### config.mk
export PLATFORM = ihp-sg13g2
export DESIGN_NAME = seg7_scan_decoder
export DESIGN_NICKNAME = d
export VERILOG_FILES = /design/src/rtl/seg7_scan_decoder_pkg.sv /design/src/rtl/seg7_pattern_decode.sv /design/src/rtl/seg7_scan_decoder.sv
export SDC_FILE = /design/constraint.sdc
export NUM_CORES = 1
export LEC_CHECK = 0
export ABC_CLOCK_PERIOD_IN_PS = 2600
export BUFFER_PORTS_ARGS = -buffer_cell sg13g2_buf_4
export CORE_UTILIZATION = 42
export CTS_CLUSTER_SIZE = 7
export DETAILED_ROUTE_END_ITERATION = 8
export PLACE_DENSITY_LB_ADDON = 0.05
export SLEW_MARGIN = 10
export SYNTH_ARGS = -nofsm -noshare
export SYNTH_HDL_FRONTEND = slang
export SYNTH_HIERARCHICAL = 1
export SYNTH_SLANG_ARGS = --single-unit
### constraint.sdc
create_clock -name clk -period 2.6 [get_ports clk]
set_input_delay 0.39 -clock clk [delete_from_list [all_inputs] [get_ports clk]]
set_output_delay 0.39 -clock clk [all_outputs]
set_load 0.05 [all_outputs]
### src/rtl/seg7_scan_decoder_pkg.sv
// Shared definitions for the 7-segment scan decoder.
// Holds the active-low segment pattern constants (bit0 = a ... bit6 = g). They must stay
// bit-identical to the board's hex encoder. Also holds the FSM state type.
package seg7_scan_decoder_pkg;

   localparam int unsigned SEG_W = 7;

   // Active-low patterns: 0 = segment lit.
   localparam logic [SEG_W-1:0] SEG_0     = 7'b1000000;
   localparam logic [SEG_W-1:0] SEG_1     = 7'b1111001;
   localparam logic [SEG_W-1:0] SEG_2     = 7'b0100100;
   localparam logic [SEG_W-1:0] SEG_3     = 7'b0110000;
   localparam logic [SEG_W-1:0] SEG_4     = 7'b0011001;
   localparam logic [SEG_W-1:0] SEG_5     = 7'b0010010;
   localparam logic [SEG_W-1:0] SEG_6     = 7'b0000010;
   localparam logic [SEG_W-1:0] SEG_7     = 7'b1111000;
   localparam logic [SEG_W-1:0] SEG_8     = 7'b0000000;
   localparam logic [SEG_W-1:0] SEG_9     = 7'b0010000;
   localparam logic [SEG_W-1:0] SEG_A     = 7'b0001000;
   localparam logic [SEG_W-1:0] SEG_B     = 7'b0000011;
   localparam logic [SEG_W-1:0] SEG_C     = 7'b1000110;
   localparam logic [SEG_W-1:0] SEG_D     = 7'b0100001;
   localparam logic [SEG_W-1:0] SEG_E     = 7'b0000110;
   localparam logic [SEG_W-1:0] SEG_F     = 7'b0001110;
   localparam logic [SEG_W-1:0] SEG_BLANK = 7'b1111111;

   // Stability counter width; the counter saturates rather than wrapping.
   localparam int unsigned CNT_W = 8;

   typedef enum logic [1:0] {
      StIdle,
      StTrack,
      StHeld
   } state_e;

endpackage

### src/rtl/seg7_pattern_decode.sv
// Combinational inverse of the hex-to-7-segment encoder.
// Ports:
//   seg_n  - active-low segment pattern, bit0 = a ... bit6 = g
//   nibble - recovered hex value (0 when the pattern is not a digit)
//   legal  - pattern is one of the sixteen hex glyphs
//   blank  - pattern has every segment off
module seg7_pattern_decode
   import seg7_scan_decoder_pkg::*;
(
   input  logic [SEG_W-1:0] seg_n,
   output logic [3:0]       nibble,
   output logic             legal,
   output logic             blank
);

   always_comb begin
      nibble = 4'h0;
      legal  = 1'b1;
      blank  = 1'b0;
      case (seg_n)
         SEG_0:     nibble = 4'h0;
         SEG_1:     nibble = 4'h1;
         SEG_2:     nibble = 4'h2;
         SEG_3:     nibble = 4'h3;
         SEG_4:     nibble = 4'h4;
         SEG_5:     nibble = 4'h5;
         SEG_6:     nibble = 4'h6;
         SEG_7:     nibble = 4'h7;
         SEG_8:     nibble = 4'h8;
         SEG_9:     nibble = 4'h9;
         SEG_A:     nibble = 4'hA;
         SEG_B:     nibble = 4'hB;
         SEG_C:     nibble = 4'hC;
         SEG_D:     nibble = 4'hD;
         SEG_E:     nibble = 4'hE;
         SEG_F:     nibble = 4'hF;
         SEG_BLANK: begin
            legal = 1'b0;
            blank = 1'b1;
         end
         default:   legal = 1'b0;
      endcase
   end

endmodule

### src/rtl/seg7_scan_decoder.sv
// Snoops a multiplexed, active-low 7-segment bus and recovers the displayed hex digits.
// A {seg, dig} sample must stay unchanged for STABLE_CYCLES synchronized samples before it is
// captured. This filters out scan transitions and ghosting.
// Ports:
//   clk, rst_n  - clock and synchronous active-low reset
//   seg_n       - segment lines, active-low, bit0 = a ... bit6 = g
//   dig_n       - digit enables, active-low; exactly one low selects a scan slot
//   clr         - clears digit_valid, digit_blank and digit_err
//   digit_bin   - recovered nibbles, digit i at [4i+3:4i]
//   digit_valid - digit holds a legal captured value
//   digit_blank - digit last captured all segments off
//   digit_err   - sticky, digit captured an illegal pattern
//   upd         - one-cycle pulse per capture, upd_idx names the digit
module seg7_scan_decoder
   import seg7_scan_decoder_pkg::*;
#(
   parameter int unsigned NUM_DIGITS    = 4,
   parameter int unsigned STABLE_CYCLES = 16,
   localparam int unsigned IdxW = (NUM_DIGITS > 1) ? $clog2(NUM_DIGITS) : 1
) (
   input  logic                    clk,
   input  logic                    rst_n,
   input  logic [SEG_W-1:0]        seg_n,
   input  logic [NUM_DIGITS-1:0]   dig_n,
   input  logic                    clr,
   output logic [4*NUM_DIGITS-1:0] digit_bin,
   output logic [NUM_DIGITS-1:0]   digit_valid,
   output logic [NUM_DIGITS-1:0]   digit_blank,
   output logic [NUM_DIGITS-1:0]   digit_err,
   output logic                    upd,
   output logic [IdxW-1:0]         upd_idx
);

   localparam logic [CNT_W-1:0] CntCapture = CNT_W'(STABLE_CYCLES - 1);
   localparam logic [CNT_W-1:0] CntMax     = '1;

   // Input synchronizer plus one sample of history for the stability compare.
   // The all-ones reset value reads as "nothing driven", so leaving reset cannot fake a capture.
   logic [SEG_W-1:0]      seg_s1_q, seg_s2_q, seg_prev_q;
   logic [NUM_DIGITS-1:0] dig_s1_q, dig_s2_q, dig_prev_q;

   always_ff @(posedge clk) begin
      if (!rst_n) begin
         seg_s1_q   <= '1;
         seg_s2_q   <= '1;
         seg_prev_q <= '1;
         dig_s1_q   <= '1;
         dig_s2_q   <= '1;
         dig_prev_q <= '1;
      end else begin
         seg_s1_q   <= seg_n;
         seg_s2_q   <= seg_s1_q;
         seg_prev_q <= seg_s2_q;
         dig_s1_q   <= dig_n;
         dig_s2_q   <= dig_s1_q;
         dig_prev_q <= dig_s2_q;
      end
   end

   // Slot check: legal only with exactly one enable low.
   logic [3:0]      zero_cnt;
   logic [IdxW-1:0] slot_idx;
   logic            slot_legal;
   logic            same;

   always_comb begin
      zero_cnt = 4'd0;
      slot_idx = '0;
      for (int i = 0; i < NUM_DIGITS; i++) begin
         if (!dig_s2_q[i]) begin
            zero_cnt = zero_cnt + 4'd1;
            slot_idx = IdxW'(i);
         end
      end
      slot_legal = (zero_cnt == 4'd1);
      same       = ({seg_s2_q, dig_s2_q} == {seg_prev_q, dig_prev_q});
   end

   logic [3:0] dec_nibble;
   logic       dec_legal;
   logic       dec_blank;

   seg7_pattern_decode u_decode (
      .seg_n  (seg_s2_q),
      .nibble (dec_nibble),
      .legal  (dec_legal),
      .blank  (dec_blank)
   );

   // Stability FSM
   state_e           state_q, state_d;
   logic [CNT_W-1:0] cnt_q, cnt_d;
   logic [CNT_W-1:0] cnt_inc;
   logic             capture;

   always_comb begin
      state_d = state_q;
      cnt_d   = cnt_q;
      capture = 1'b0;
      cnt_inc = (cnt_q == CntMax) ? cnt_q : cnt_q + 1'b1;
      unique case (state_q)
         StIdle: begin
            if (slot_legal) begin
               state_d = StTrack;
               cnt_d   = '0;
            end
         end
         StTrack: begin
            if (!slot_legal) begin
               state_d = StIdle;
               cnt_d   = '0;
            end else if (!same) begin
               cnt_d = '0;
            end else begin
               cnt_d = cnt_inc;
               if (cnt_inc == CntCapture) begin
                  capture = 1'b1;
                  state_d = StHeld;
               end
            end
         end
         StHeld: begin
            if (!slot_legal) begin
               state_d = StIdle;
               cnt_d   = '0;
            end else if (!same) begin
               state_d = StTrack;
               cnt_d   = '0;
            end else begin
               // Keeps counting (saturating) but never re-captures until the input changes.
               cnt_d = cnt_inc;
            end
         end
         default: begin
            state_d = StIdle;
            cnt_d   = '0;
         end
      endcase
   end

   always_ff @(posedge clk) begin
      if (!rst_n) begin
         state_q <= StIdle;
         cnt_q   <= '0;
      end else begin
         state_q <= state_d;
         cnt_q   <= cnt_d;
      end
   end

   // Output registers
   logic [4*NUM_DIGITS-1:0] bin_q, bin_d;
   logic [NUM_DIGITS-1:0]   valid_q, valid_d;
   logic [NUM_DIGITS-1:0]   blank_q, blank_d;
   logic [NUM_DIGITS-1:0]   err_q, err_d;
   logic                    upd_q, upd_d;
   logic [IdxW-1:0]         upd_idx_q, upd_idx_d;

   always_comb begin
      bin_d     = bin_q;
      valid_d   = valid_q;
      blank_d   = blank_q;
      err_d     = err_q;
      upd_d     = capture;
      upd_idx_d = upd_idx_q;
      // clr first so a simultaneous capture keeps the flags it just set.
      if (clr) begin
         valid_d = '0;
         blank_d = '0;
         err_d   = '0;
      end
      if (capture) begin
         upd_idx_d = slot_idx;
      end
      for (int i = 0; i < NUM_DIGITS; i++) begin
         if (capture && (slot_idx == IdxW'(i))) begin
            if (dec_legal) begin
               bin_d[4*i +: 4] = dec_nibble;
               valid_d[i]      = 1'b1;
               blank_d[i]      = 1'b0;
            end else if (dec_blank) begin
               valid_d[i] = 1'b0;
               blank_d[i] = 1'b1;
            end else begin
               err_d[i] = 1'b1;
            end
         end
      end
   end

   always_ff @(posedge clk) begin
      if (!rst_n) begin
         bin_q     <= '0;
         valid_q   <= '0;
         blank_q   <= '0;
         err_q     <= '0;
         upd_q     <= 1'b0;
         upd_idx_q <= '0;
      end else begin
         bin_q     <= bin_d;
         valid_q   <= valid_d;
         blank_q   <= blank_d;
         err_q     <= err_d;
         upd_q     <= upd_d;
         upd_idx_q <= upd_idx_d;
      end
   end

   assign digit_bin   = bin_q;
   assign digit_valid = valid_q;
   assign digit_blank = blank_q;
   assign digit_err   = err_q;
   assign upd         = upd_q;
   assign upd_idx     = upd_idx_q;

endmodule

### After elaboration in Yosys (flattened, before gate mapping)

Cells that the tools add are included.

| cells by class | value |
|---|---|
| mux-type cells | 65 |
| add/subtract/negate cells | 4 |
| equality and inequality tests | 29 |
| reduce and logical (&&, ||, !) cells | 14 |

Operators with widths:

| kind | count |
|---|---|
| case mux 4 bit (15 select lines) | 1 |
| 2-to-1 mux 1 bit | 44 |
| == test 7 bit (second input constant) | 5 |
| 2-to-1 mux 8 bit | 4 |
| 2-to-1 mux 4 bit | 6 |
| == test 7 x 5 -> 1 bit (second input constant) | 3 |
| == test 7 x 6 -> 1 bit (second input constant) | 3 |
| 2-to-1 mux 2 bit | 8 |
| case mux 8 bit (2 select lines) | 1 |
| OR reduction 16 bit | 1 |
| == test 7 x 2 -> 1 bit (second input constant) | 2 |
| == test 7 x 4 -> 1 bit (second input constant) | 2 |
| adder 4 x 1 -> 4 bit (second input constant) | 3 |
| == test 11 bit | 1 |
| inequality test 3 bit (second input constant) | 3 |
| adder 8 x 1 -> 8 bit (second input constant) | 1 |
| == test 8 x 4 -> 1 bit (second input constant) | 1 |
| == test 8 bit (second input constant) | 1 |
| AND reduction 2 bit | 4 |
| == test 7 x 3 -> 1 bit (second input constant) | 1 |
| logical NOT 7 bit | 1 |
| == test 2 bit (second input constant) | 3 |
| case mux 2 bit (3 select lines) | 1 |
| == test 2 x 1 -> 1 bit (second input constant) | 2 |
| 6 further kinds | 10 |

| storage, ports and cells | value |
|---|---|
| input port bits | 14 |
| output and inout port bits | 31 |
| flip-flop bits (word level) | 74 |

### Longest topological paths before layout

Gate-level depths: netlist (run 1).

| depth | value |
|---|---|
| depth after elaboration | 12 |
| gate-level depth with buffers | 9 |
| mapped depth without buffers | 8 |

### Modules after synthesis

Netlist (run 1), hierarchy kept.

Modules (own cells, without submodules):

| module | cells each | times used | sequential area each (sq um) | area each (sq um) |
|---|---|---|---|---|
| seg7_scan_decoder | 328 | 1 | 3625.2 | 6227.0 |
| seg7_pattern_decode | 57 | 1 | 0.0 | 602.3 |

### Worst setup path before layout (run 1)

OpenSTA, ideal clock, no wires.

| timing path | value |
|---|---|
| path type | flip-flop to flip-flop |
| start point | register seg_s2_q[4] |
| end point | register bin_q[0] (netlist: digit_bin[0]) |
| cell stages (with the launch flop) | 10 |
| setup slack | 1.021 ns |
| arrival | 1.461 ns |
| buffers on the path | 1 |
| cell sequence | dfrbpq_1 > buf_8 > nand4_1 > nor4_2 > a221oi_1 > nand4_1 > nand4_1 > nor3_2 > nand4_1 > mux2_1 |

RTL lines:

| element | line | text |
|---|---|---|
| start, declared | seg7_scan_decoder.sv:39 | `logic [SEG_W-1:0] seg_s1_q, seg_s2_q, seg_prev_q;` |
| start signal, assigned | seg7_scan_decoder.sv:52 | `seg_s2_q <= seg_s1_q;` |
| == test 7 bit (tied with other cells) | seg7_pattern_decode.sv:20 | `case (seg_n)` |
| OR reduction 16 bit (no line) * | -- |  |
| 2-to-1 mux 1 bit * | seg7_pattern_decode.sv:20 |  |
| via dec_legal | seg7_scan_decoder.sv:80 | `logic dec_legal;` |
| AND reduction 2 bit (no line) * | -- |  |
| end signal, assigned | seg7_scan_decoder.sv:200 | `bin_q <= bin_d;` |
| end, declared | seg7_scan_decoder.sv:152 | `logic [4*NUM_DIGITS-1:0] bin_q, bin_d;` |

Mark *: on every way through the listed nets, which the timed path passes. The rest lies on a longest branch.
A chain may end at the register's enable or synchronous reset.

### Final worst setup path (run 1)

| timing path | value |
|---|---|
| start point | register seg_s2_q[0] |
| end point | register err_q[3] (netlist: digit_err[3]) |

RTL lines:

| element | line | text |
|---|---|---|
| == test 7 bit (tied with other cells) | seg7_pattern_decode.sv:20 |  |
| OR reduction 16 bit (no line) * | -- |  |
| 2-to-1 mux 1 bit * | seg7_pattern_decode.sv:20 |  |
| via dec_legal | seg7_scan_decoder.sv:80 |  |
| 2-to-1 mux 1 bit * | seg7_scan_decoder.sv:177 | `if (dec_legal) begin` |
| 2-to-1 mux 1 bit * | seg7_scan_decoder.sv:176 | `if (capture && (slot_idx == IdxW'(i))) begin` |
| end signal, assigned | seg7_scan_decoder.sv:203 | `err_q <= err_d;` |
| end, declared | seg7_scan_decoder.sv:155 | `logic [NUM_DIGITS-1:0] err_q, err_d;` |

Marks and branches as above.

==> out/qor.log, run 1 <==
INFO  drt            routed-wl-metal4=297µm
INFO  drt            first_iter_violations=178
INFO  final_layout   finalNetCount=544
INFO  cts            cts_resized=0
INFO  flow_run       maxCapViolations=0
INFO  status         outcome=complete, but fails checks
INFO  cts            tritoncts=built
INFO  cts            ctsHtreeMaxLevel=4
INFO  synthesis      synth.lib_cells_used.distinct=37
INFO  floorplanning  floorplan.die_area=0.0264mm²
INFO  cts            clock-root-buffer=buf_4
INFO  status         failing_checks=fanout limit
INFO  floorplanning  ios=45
INFO  floorplanning  dieHeight=163µm
INFO  grt            groute.layer.metal4.usage=0%
INFO  floorplanning  placeableCoreArea=0.0159mm²
INFO  grt            maximum_number_of_pins_on_one_net_before_global_route_repair=17
INFO  pwr            comb_power_share=5.1%
INFO  drt            detailroute.via_count=3067
INFO  synthesis      synth-warning-count=4
INFO  drt            wirelength=11.5mm
INFO  placed_design  dp_cells=511
INFO  final_layout   diodes=0
INFO  synthesis      yosysSeqAreaShare=53.1%
INFO  sta            fin_crit=1.98ns
INFO  drt            drt-vias-per-instance=5.74
INFO  synthesis      mappedNetlistArea=0.00683mm²
INFO  grt            grt_first_pass_wirelength=19.1mm
INFO  cts            ctsLongestPathBuffers=2
INFO  cts            cts_sinks=74
INFO  grt            first_global_vias=3097
INFO  placed_design  dp_hpwl=8.93mm
INFO  drt            ant_nets=0
INFO  synthesis      postSynthRegisterBits=74
INFO  grt            metal2_track_usage_gr=15.6%
INFO  drt            metal3WireLength=5.30mm
INFO  final_layout   post_route_cells_drive_above_1_share=13.1%
INFO  grt            overflow=0
INFO  pwr            peakVddDrop=5290µV
INFO  drt            drt_drc=0
INFO  cts            path_clk_slew=0.03ns
INFO  grt            use_metal3=10.1%
INFO  drt            routedLengthmetal2=5.91mm
INFO  sta            hold_viol_final=0
INFO  floorplanning  std_cell_rows=33
INFO  sta            finalSetupTns=0ns
INFO  drt            drt-wirelength-per-cell=21.6µm
INFO  grt            antenna_found_initial=0
INFO  sta            rsz0062_at_grt=false
INFO  floorplanning  tapcell.inserted=0
INFO  setup_path     cp-end-kind=flip-flop
INFO  final_layout   post_layout_inst_area=0.00840mm²
INFO  sta            setup_viol_count_final=0
INFO  sta            finalClockSkew=0.00316ns
INFO  drt            first_pass_iters=6
INFO  synthesis      gate_count_post_synth=385
INFO  placed_design  port-buffer-count=44
INFO  setup_path     timing_worst_setup_path_type=reg -> reg
INFO  sta            timing_worst_slew_pin_value=0.355ns
INFO  setup_path     cp_max_fo=8
INFO  cts            worst_skew_pair.late_latency=0.33ns
INFO  pwr            share_clk_of_total_power=32.0%
INFO  sta            slew_headroom=85.8%
INFO  setup_path     crit_arrival=2.17ns
INFO  worst_hold_path tightest_hold_check_type=in -> reg
INFO  final_layout   areaGrowthSynthToFinish=23.0%
INFO  pwr            internal_power=2.02mW
INFO  pwr            pwr-share-seq=62.8%
INFO  sta            finalCritPeriodShare=76.2%
INFO  placed_design  dpl_cell_area=0.00797mm²
INFO  floorplanning  initial_utilization=43.0%
INFO  pwr            total_switching_power=0.391mW
INFO  final_layout   final_core_utilization=52.9%
INFO  pwr            p_sw_share=16.2%
INFO  grt            gr-usage-all-layers=6.30%
INFO  cts            post-cts-setup-buffer-count=0
INFO  final_layout   final_cell_count_no_fill=534
INFO  cts            numCtsBuffers=17
INFO  sta            max_fanout_violation_count=1
INFO  synthesis      synth.avg_cell_area=17.7µm²
INFO  floorplanning  die_width=163µm
INFO  cts            postCtsHoldBufs=0
INFO  synthesis      synth_flop_cell=dfrbpq_1
INFO  setup_path     critPathLaunchType=flip-flop
INFO  sta            achievable_freq=505MHz
INFO  placed_design  place.gp.congestion=0.459
INFO  pwr            p_per_area=288mW/mm²
INFO  pwr            power.static_leakage=512nW
INFO  grt            busiest_layer=Metal2
INFO  setup_path     cp.required=2.79ns
INFO  sta            drv_slew=0
metal layers:
metal   vias up  share of wire (%)
Metal3       73                 46
Metal1     1640                  -
Metal5        -                  0
Metal4        0                2.6
Metal2     1354                 51
kinds of logic (layout without fill, tap and decap cells):
kind of cell    after synthesis  after routing  share of synthesized area, %
mux                          15             15                          3.99
simple gates                199            199                          28.1
compound gates               49             49                          7.38
other cells                   1             74                         0.106
buf+inv                      33            109                          4.41
flops                        74             74                          53.1
xor+xnor                     14             14                          2.98
through the flow:
stage                     setup WS (ns)  total power, mW  hold slack [ns]
after CTS                         0.626             2.44            0.199
after global placement            0.636             1.65            0.256
after floorplan                    1.02             1.62            0.253
after detailed placement          0.636             1.65            0.256
final                             0.619             2.41            0.217
after global routing              0.439             2.50            0.189
power by group through the flow:
stage               Clock, mW  Combinational, mW  Sequential [mW]
detailed placement          0              0.122             1.53
finish                  0.773              0.124             1.52
floorplan                   0             0.0910             1.53
CTS                     0.800              0.122             1.52
global placement            0              0.122             1.53
global route            0.846              0.140             1.52
area by class of cell:
type / count / area [µm²]
fillers: 900 / 7470
flip-flops and latches: 74 / 3630
multi-input cells: 277 / 2900
repair buffers: 70 / 827
tie cells: 74 / 537
clock buffers: 17 / 392
inverters: 16 / 87.1
clock inverters: 6 / 32.7
cell usage in the layout, fill, tap and decap left out, types with 2 or more instances in the layout:
| master | netlist | final |
|---|---|---|
| xnor2_1 | 12 | 12 |
| and2_1 | 34 | 34 |
| nor2_1 | 17 | 17 |
| and3_2 | 2 | 2 |
| tiehi | 1 | 74 |
| nand2_1 | 19 | 19 |
| a21o_1 | 3 | 3 |
| buf_8 | 5 | 16 |
| nor3_1 | 5 | 5 |
| xor2_1 | 2 | 2 |
| nor3_2 | 2 | 2 |
| nand3_1 | 18 | 18 |
| o21ai_1 | 23 | 23 |
| nor4_1 | 5 | 5 |
| a21oi_1 | 12 | 12 |
| and4_1 | 6 | 6 |
| nor2b_1 | 3 | 3 |
| or4_1 | 3 | 3 |
| dfrbpq_1 | 74 | 74 |
| nand2b_1 | 39 | 39 |
| nand4_1 | 34 | 34 |
| buf_1 | 10 | 26 |
| mux2_1 | 15 | 15 |
| buf_4 | 1 | 45 |
| a221oi_1 | 8 | 8 |
| or2_1 | 4 | 4 |
| a22oi_1 | 3 | 3 |
| inv_1 | 16 | 22 |
Yosys cell counts, types with 2 or more instances:
cell type | number | share of area, %
dfrbpq_1 | 74 | 53
nand2b_1 | 39 | 5.2
and2_1 | 34 | 4.5
nand4_1 | 34 | 5.4
o21ai_1 | 23 | 3.1
nand2_1 | 19 | 2.0
nand3_1 | 18 | 2.4
nor2_1 | 17 | 1.8
inv_1 | 16 | 1.3
mux2_1 | 15 | 4.0
a21oi_1 | 12 | 1.6
xnor2_1 | 12 | 2.6
buf_1 | 10 | 1.1
a221oi_1 | 8 | 1.7
and4_1 | 6 | 1.3
buf_8 | 5 | 1.7
nor3_1 | 5 | 0.66
nor4_1 | 5 | 0.80
or2_1 | 4 | 0.53
a21o_1 | 3 | 0.56
a22oi_1 | 3 | 0.48
nor2b_1 | 3 | 0.40
or4_1 | 3 | 0.64
and3_2 | 2 | 0.37
nor3_2 | 2 | 0.48
xor2_1 | 2 | 0.43
path summary, 6_finish.rpt:
kind / endpoint / slack (ns) / cells after the start / from
worst max-delay path: digit_err[3]$_SDFF_PN0_ / 0.62 / 8 / seg_s2_q[0]$_SDFF_PN1_
worst min-delay path: seg_s1_q[2]$_SDFF_PN1_ / 0.22 / 2 / seg_n[2]
worst max register to register: digit_err[3]$_SDFF_PN0_ / 0.62 / 8 / seg_s2_q[0]$_SDFF_PN1_
worst min register to register: seg_s2_q[4]$_SDFF_PN1_ / 0.26 / 1 / seg_s1_q[4]$_SDFF_PN1_
state kept, by name, summed over array words and instances, names as in the netlist, 7 cells and up:
signal	cells
seg_prev_q	7
digit_bin	16
seg_s2_q	7
seg_s1_q	7
cnt_q	8
worst max-delay path, cell delays in order (launching register included):
cell and delay (ns):
dfrbpq_1 0.24, buf_1 0.19, nand2b_2 0.16, nor2_1 0.06, a221oi_1 0.18, nand4_1 0.34, nor4_1 0.25, nand4_1 0.29
o21ai_1 0.14
Power figures use the tool's default switching activity.
==> run 2, diff against run 1 <==
- ABC_CLOCK_PERIOD_IN_PS: 2600 -> 1900
- clock period: 2.6 -> 1.9 ns (I/O delays scaled with it)
==> run 2 against run 1 <==
Effect of this change:
- the flow still finishes with violations (fanout limit)
- maximum frequency is 12% higher
- wire length is 3.8% higher
- final area is 0.67% higher
- critical endpoint is now digit_bin[5]$_SDFFE_PN0P_
==> out/qor.log, run 2 (synthesis results as in run 1) <==
INFO  cts            numCtsBuffers=17 [unchanged]
INFO  drt            routed-wl-metal4=331µm [was 297 µm]
INFO  pwr            p_sw_share=16.1% [was 16.2%]
INFO  sta            achievable_freq=564MHz [was 505 MHz]
INFO  pwr            internal_power=2.77mW [was 2.02 mW]
INFO  final_layout   post_layout_inst_area=0.00845mm² [was 0.00840 mm²]
INFO  final_layout   final_cell_count_no_fill=541 [was 534]
INFO  final_layout   layout.cells.most_common_list=74 x dfrbpq_1, 74 x tiehi, 45 x buf_4, 39 x nand2b_1 [unchanged]
INFO  drt            ant_nets=0 [unchanged]
INFO  placed_design  place.gp.congestion=0.457 [was 0.459]
INFO  cts            ctsLongestPathBuffers=2 [unchanged]
INFO  pwr            comb_power_share=5.2% [was 5.1%]
INFO  drt            metal3WireLength=5.44mm [was 5.30 mm]
INFO  floorplanning  placeableCoreArea=0.0159mm² [unchanged]
INFO  sta            slew_headroom=86.2% [was 85.8%]
INFO  cts            clock-root-buffer=buf_4 [unchanged]
INFO  drt            first_iter_violations=186 [was 178]
INFO  drt            top_signal_layer_used=Metal4 [unchanged]
INFO  setup_path     cp.required=2.12ns [was 2.79 ns]
INFO  floorplanning  dieHeight=163µm [unchanged]
INFO  pwr            power.static_leakage=514nW [was 512 nW]
INFO  cts            tritoncts=built [unchanged]
INFO  final_layout   post_route_cells_drive_above_1_share=13.5% [was 13.1%]
INFO  grt            first_global_vias=3200 [was 3097]
INFO  floorplanning  ios=45 [unchanged]
INFO  floorplanning  die_width=163µm [unchanged]
INFO  setup_path     cp_max_fo=5 [was 8]
INFO  sta            hold_viol_final=0 [unchanged]
INFO  final_layout   finalNetCount=551 [was 544]
INFO  cts            worst_skew_pair.late_latency=0.33ns [about the same]
INFO  drt            detailroute.via_count=3082 [was 3067]
INFO  placed_design  dpl_cell_area=0.00803mm² [was 0.00797 mm²]
INFO  floorplanning  floorplan.die_area=0.0264mm² [unchanged]
INFO  grt            gr-usage-all-layers=6.63% [was 6.30%]
INFO  drt            drt-vias-per-instance=5.70 [was 5.74]
INFO  pwr            share_clk_of_total_power=31.8% [was 32.0%]
INFO  placed_design  port-buffer-count=44 [unchanged]
INFO  final_layout   fillCellCount=879 [was 900]
INFO  sta            finalCritPeriodShare=93.4% [was 76.2%]
INFO  final_layout   largest_reg_flops=16 [unchanged]
INFO  sta            finalSetupTns=0ns [unchanged]
INFO  setup_path     cp-end-kind=flip-flop [unchanged]
INFO  pwr            p_per_area=391mW/mm² [was 288 mW/mm²]
INFO  grt            maximum_number_of_pins_on_one_net_before_global_route_repair=17 [unchanged]
INFO  sta            setup_viol_count_final=0 [unchanged]
INFO  grt            antenna_found_initial=0 [unchanged]
INFO  sta            rsz0062_at_grt=false [unchanged]
INFO  final_layout   multi_input_area=0.00290mm² [unchanged]
INFO  cts            cts_sinks=74 [unchanged]
INFO  placed_design  dp_hpwl=9.19mm [was 8.93 mm]
INFO  sta            fin_crit=1.77ns [was 1.98 ns]
INFO  placed_design  dp_cells=518 [was 511]
INFO  pwr            total_switching_power=0.531mW [was 0.391 mW]
INFO  drt            drt_drc=0 [unchanged]
INFO  final_layout   area.sequential=0.00363mm² [unchanged]
INFO  grt            overflow=0 [unchanged]
INFO  drt            first_pass_iters=4 [was 6]
INFO  grt            grt_first_pass_wirelength=19.8mm [was 19.1 mm]
INFO  cts            path_clk_slew=0.03ns [about the same]
INFO  sta            max_fanout_violation_count=1 [unchanged]
INFO  floorplanning  tapcell.inserted=0 [unchanged]
INFO  sta            finalClockSkew=0.00766ns [was 0.00316 ns]
INFO  sta            timing_worst_slew_pin_value=0.346ns [was 0.355 ns]
INFO  worst_hold_path tightest_hold_check_type=in -> reg [unchanged]
INFO  drt            drt-wirelength-per-cell=22.1µm [was 21.6 µm]
INFO  floorplanning  std_cell_rows=33 [unchanged]
INFO  setup_path     crit_arrival=1.99ns [was 2.17 ns]
INFO  final_layout   diodes=0 [unchanged]
INFO  cts            ctsHtreeMaxLevel=4 [unchanged]
INFO  pwr            pwr-share-seq=62.9% [was 62.8%]
INFO  drt            routedLengthmetal2=6.17mm [was 5.91 mm]
INFO  sta            drv_slew=0 [unchanged]
INFO  status         outcome=complete, but fails checks [unchanged]
INFO  drt            wirelength=11.9mm [was 11.5 mm]
INFO  setup_path     critPathLaunchType=flip-flop [unchanged]
INFO  pwr            peakVddDrop=3470µV [was 5290 µV]
INFO  final_layout   areaGrowthSynthToFinish=23.8% [was 23.0%]
INFO  setup_path     timing_worst_setup_path_type=reg -> reg [unchanged]
INFO  flow_run       maxCapViolations=0 [unchanged]
INFO  floorplanning  initial_utilization=43.0% [unchanged]
INFO  status         failing_checks=fanout limit [unchanged]
run 2: worst paths after layout:
| path | from | slack [ns] | endpoint | cells after the start |
|---|---|---|---|---|
| hold reg to reg | dig_s1_q[3]$_SDFF_PN1_ | 0.26 | dig_s2_q[3]$_SDFF_PN1_ | 1 |
| setup / recovery | seg_s2_q[1]$_SDFF_PN1_ | 0.13 | digit_bin[5]$_SDFFE_PN0P_ | 9 |
| setup reg to reg | seg_s2_q[1]$_SDFF_PN1_ | 0.13 | digit_bin[5]$_SDFFE_PN0P_ | 9 |
| hold / removal | seg_n[6] | 0.11 | seg_s1_q[6]$_SDFF_PN1_ | 2 |
run 2: worst max-delay path, stage by stage, from the launching register on:
cell	delay, ns
dfrbpq_1	0.21
buf_1	0.13
nor4_1	0.24
a221oi_1	0.18
nand4_1	0.16
nand4_1	0.14
nor3_2	0.13
nand4_1	0.16
buf_1	0.16
mux2_1	0.16
run 2: area by class of cell:
| type | instances | share of cell area [%] |
|---|---|---|
| flip-flops and latches | 74 | 42.9 |
| clock inverters | 6 | 0.386 |
| tie cells | 74 | 6.35 |
| multi-input cells | 277 | 34.3 |
| clock buffers | 17 | 4.64 |
| inverters | 16 | 1.05 |
| repair buffers | 77 | 10.4 |
run 2: metrics by stage:
stage	util [%]	hold slack (ns)	setup WS, ns	power [mW]
after detailed placement	50.6	0.256	0.185	2.27
after floorplan	-	0.253	0.321	2.22
after CTS	53.3	0.0844	0.160	3.34
after global placement	50.6	0.254	0.196	2.27
final	53.3	0.111	0.125	3.30
after global routing	53.3	0.0829	0.00266	3.43
run 2: what timing repair did:
action | in CTS | in global routing
setup endpoints to repair | 0 | 2
gates resized for setup | 0 | 1
hold buffers | 0 | 0
setup buffers | 0 | 0
run 2: routing by layer:
metal	vias up	GRT usage (%)
Metal1	1653	-
Metal2	1353	16.9
Metal3	76	10.4
Metal4	0	0
Metal5	-	0
run 2: power by group through the flow:
stage | combinational, mW | clock [mW] | sequential (mW)
finish | 0.173 | 1.05 | 2.08
global route | 0.192 | 1.16 | 2.08
CTS | 0.169 | 1.09 | 2.08
detailed placement | 0.169 | 0 | 2.10
global placement | 0.168 | 0 | 2.10
floorplan | 0.124 | 0 | 2.09
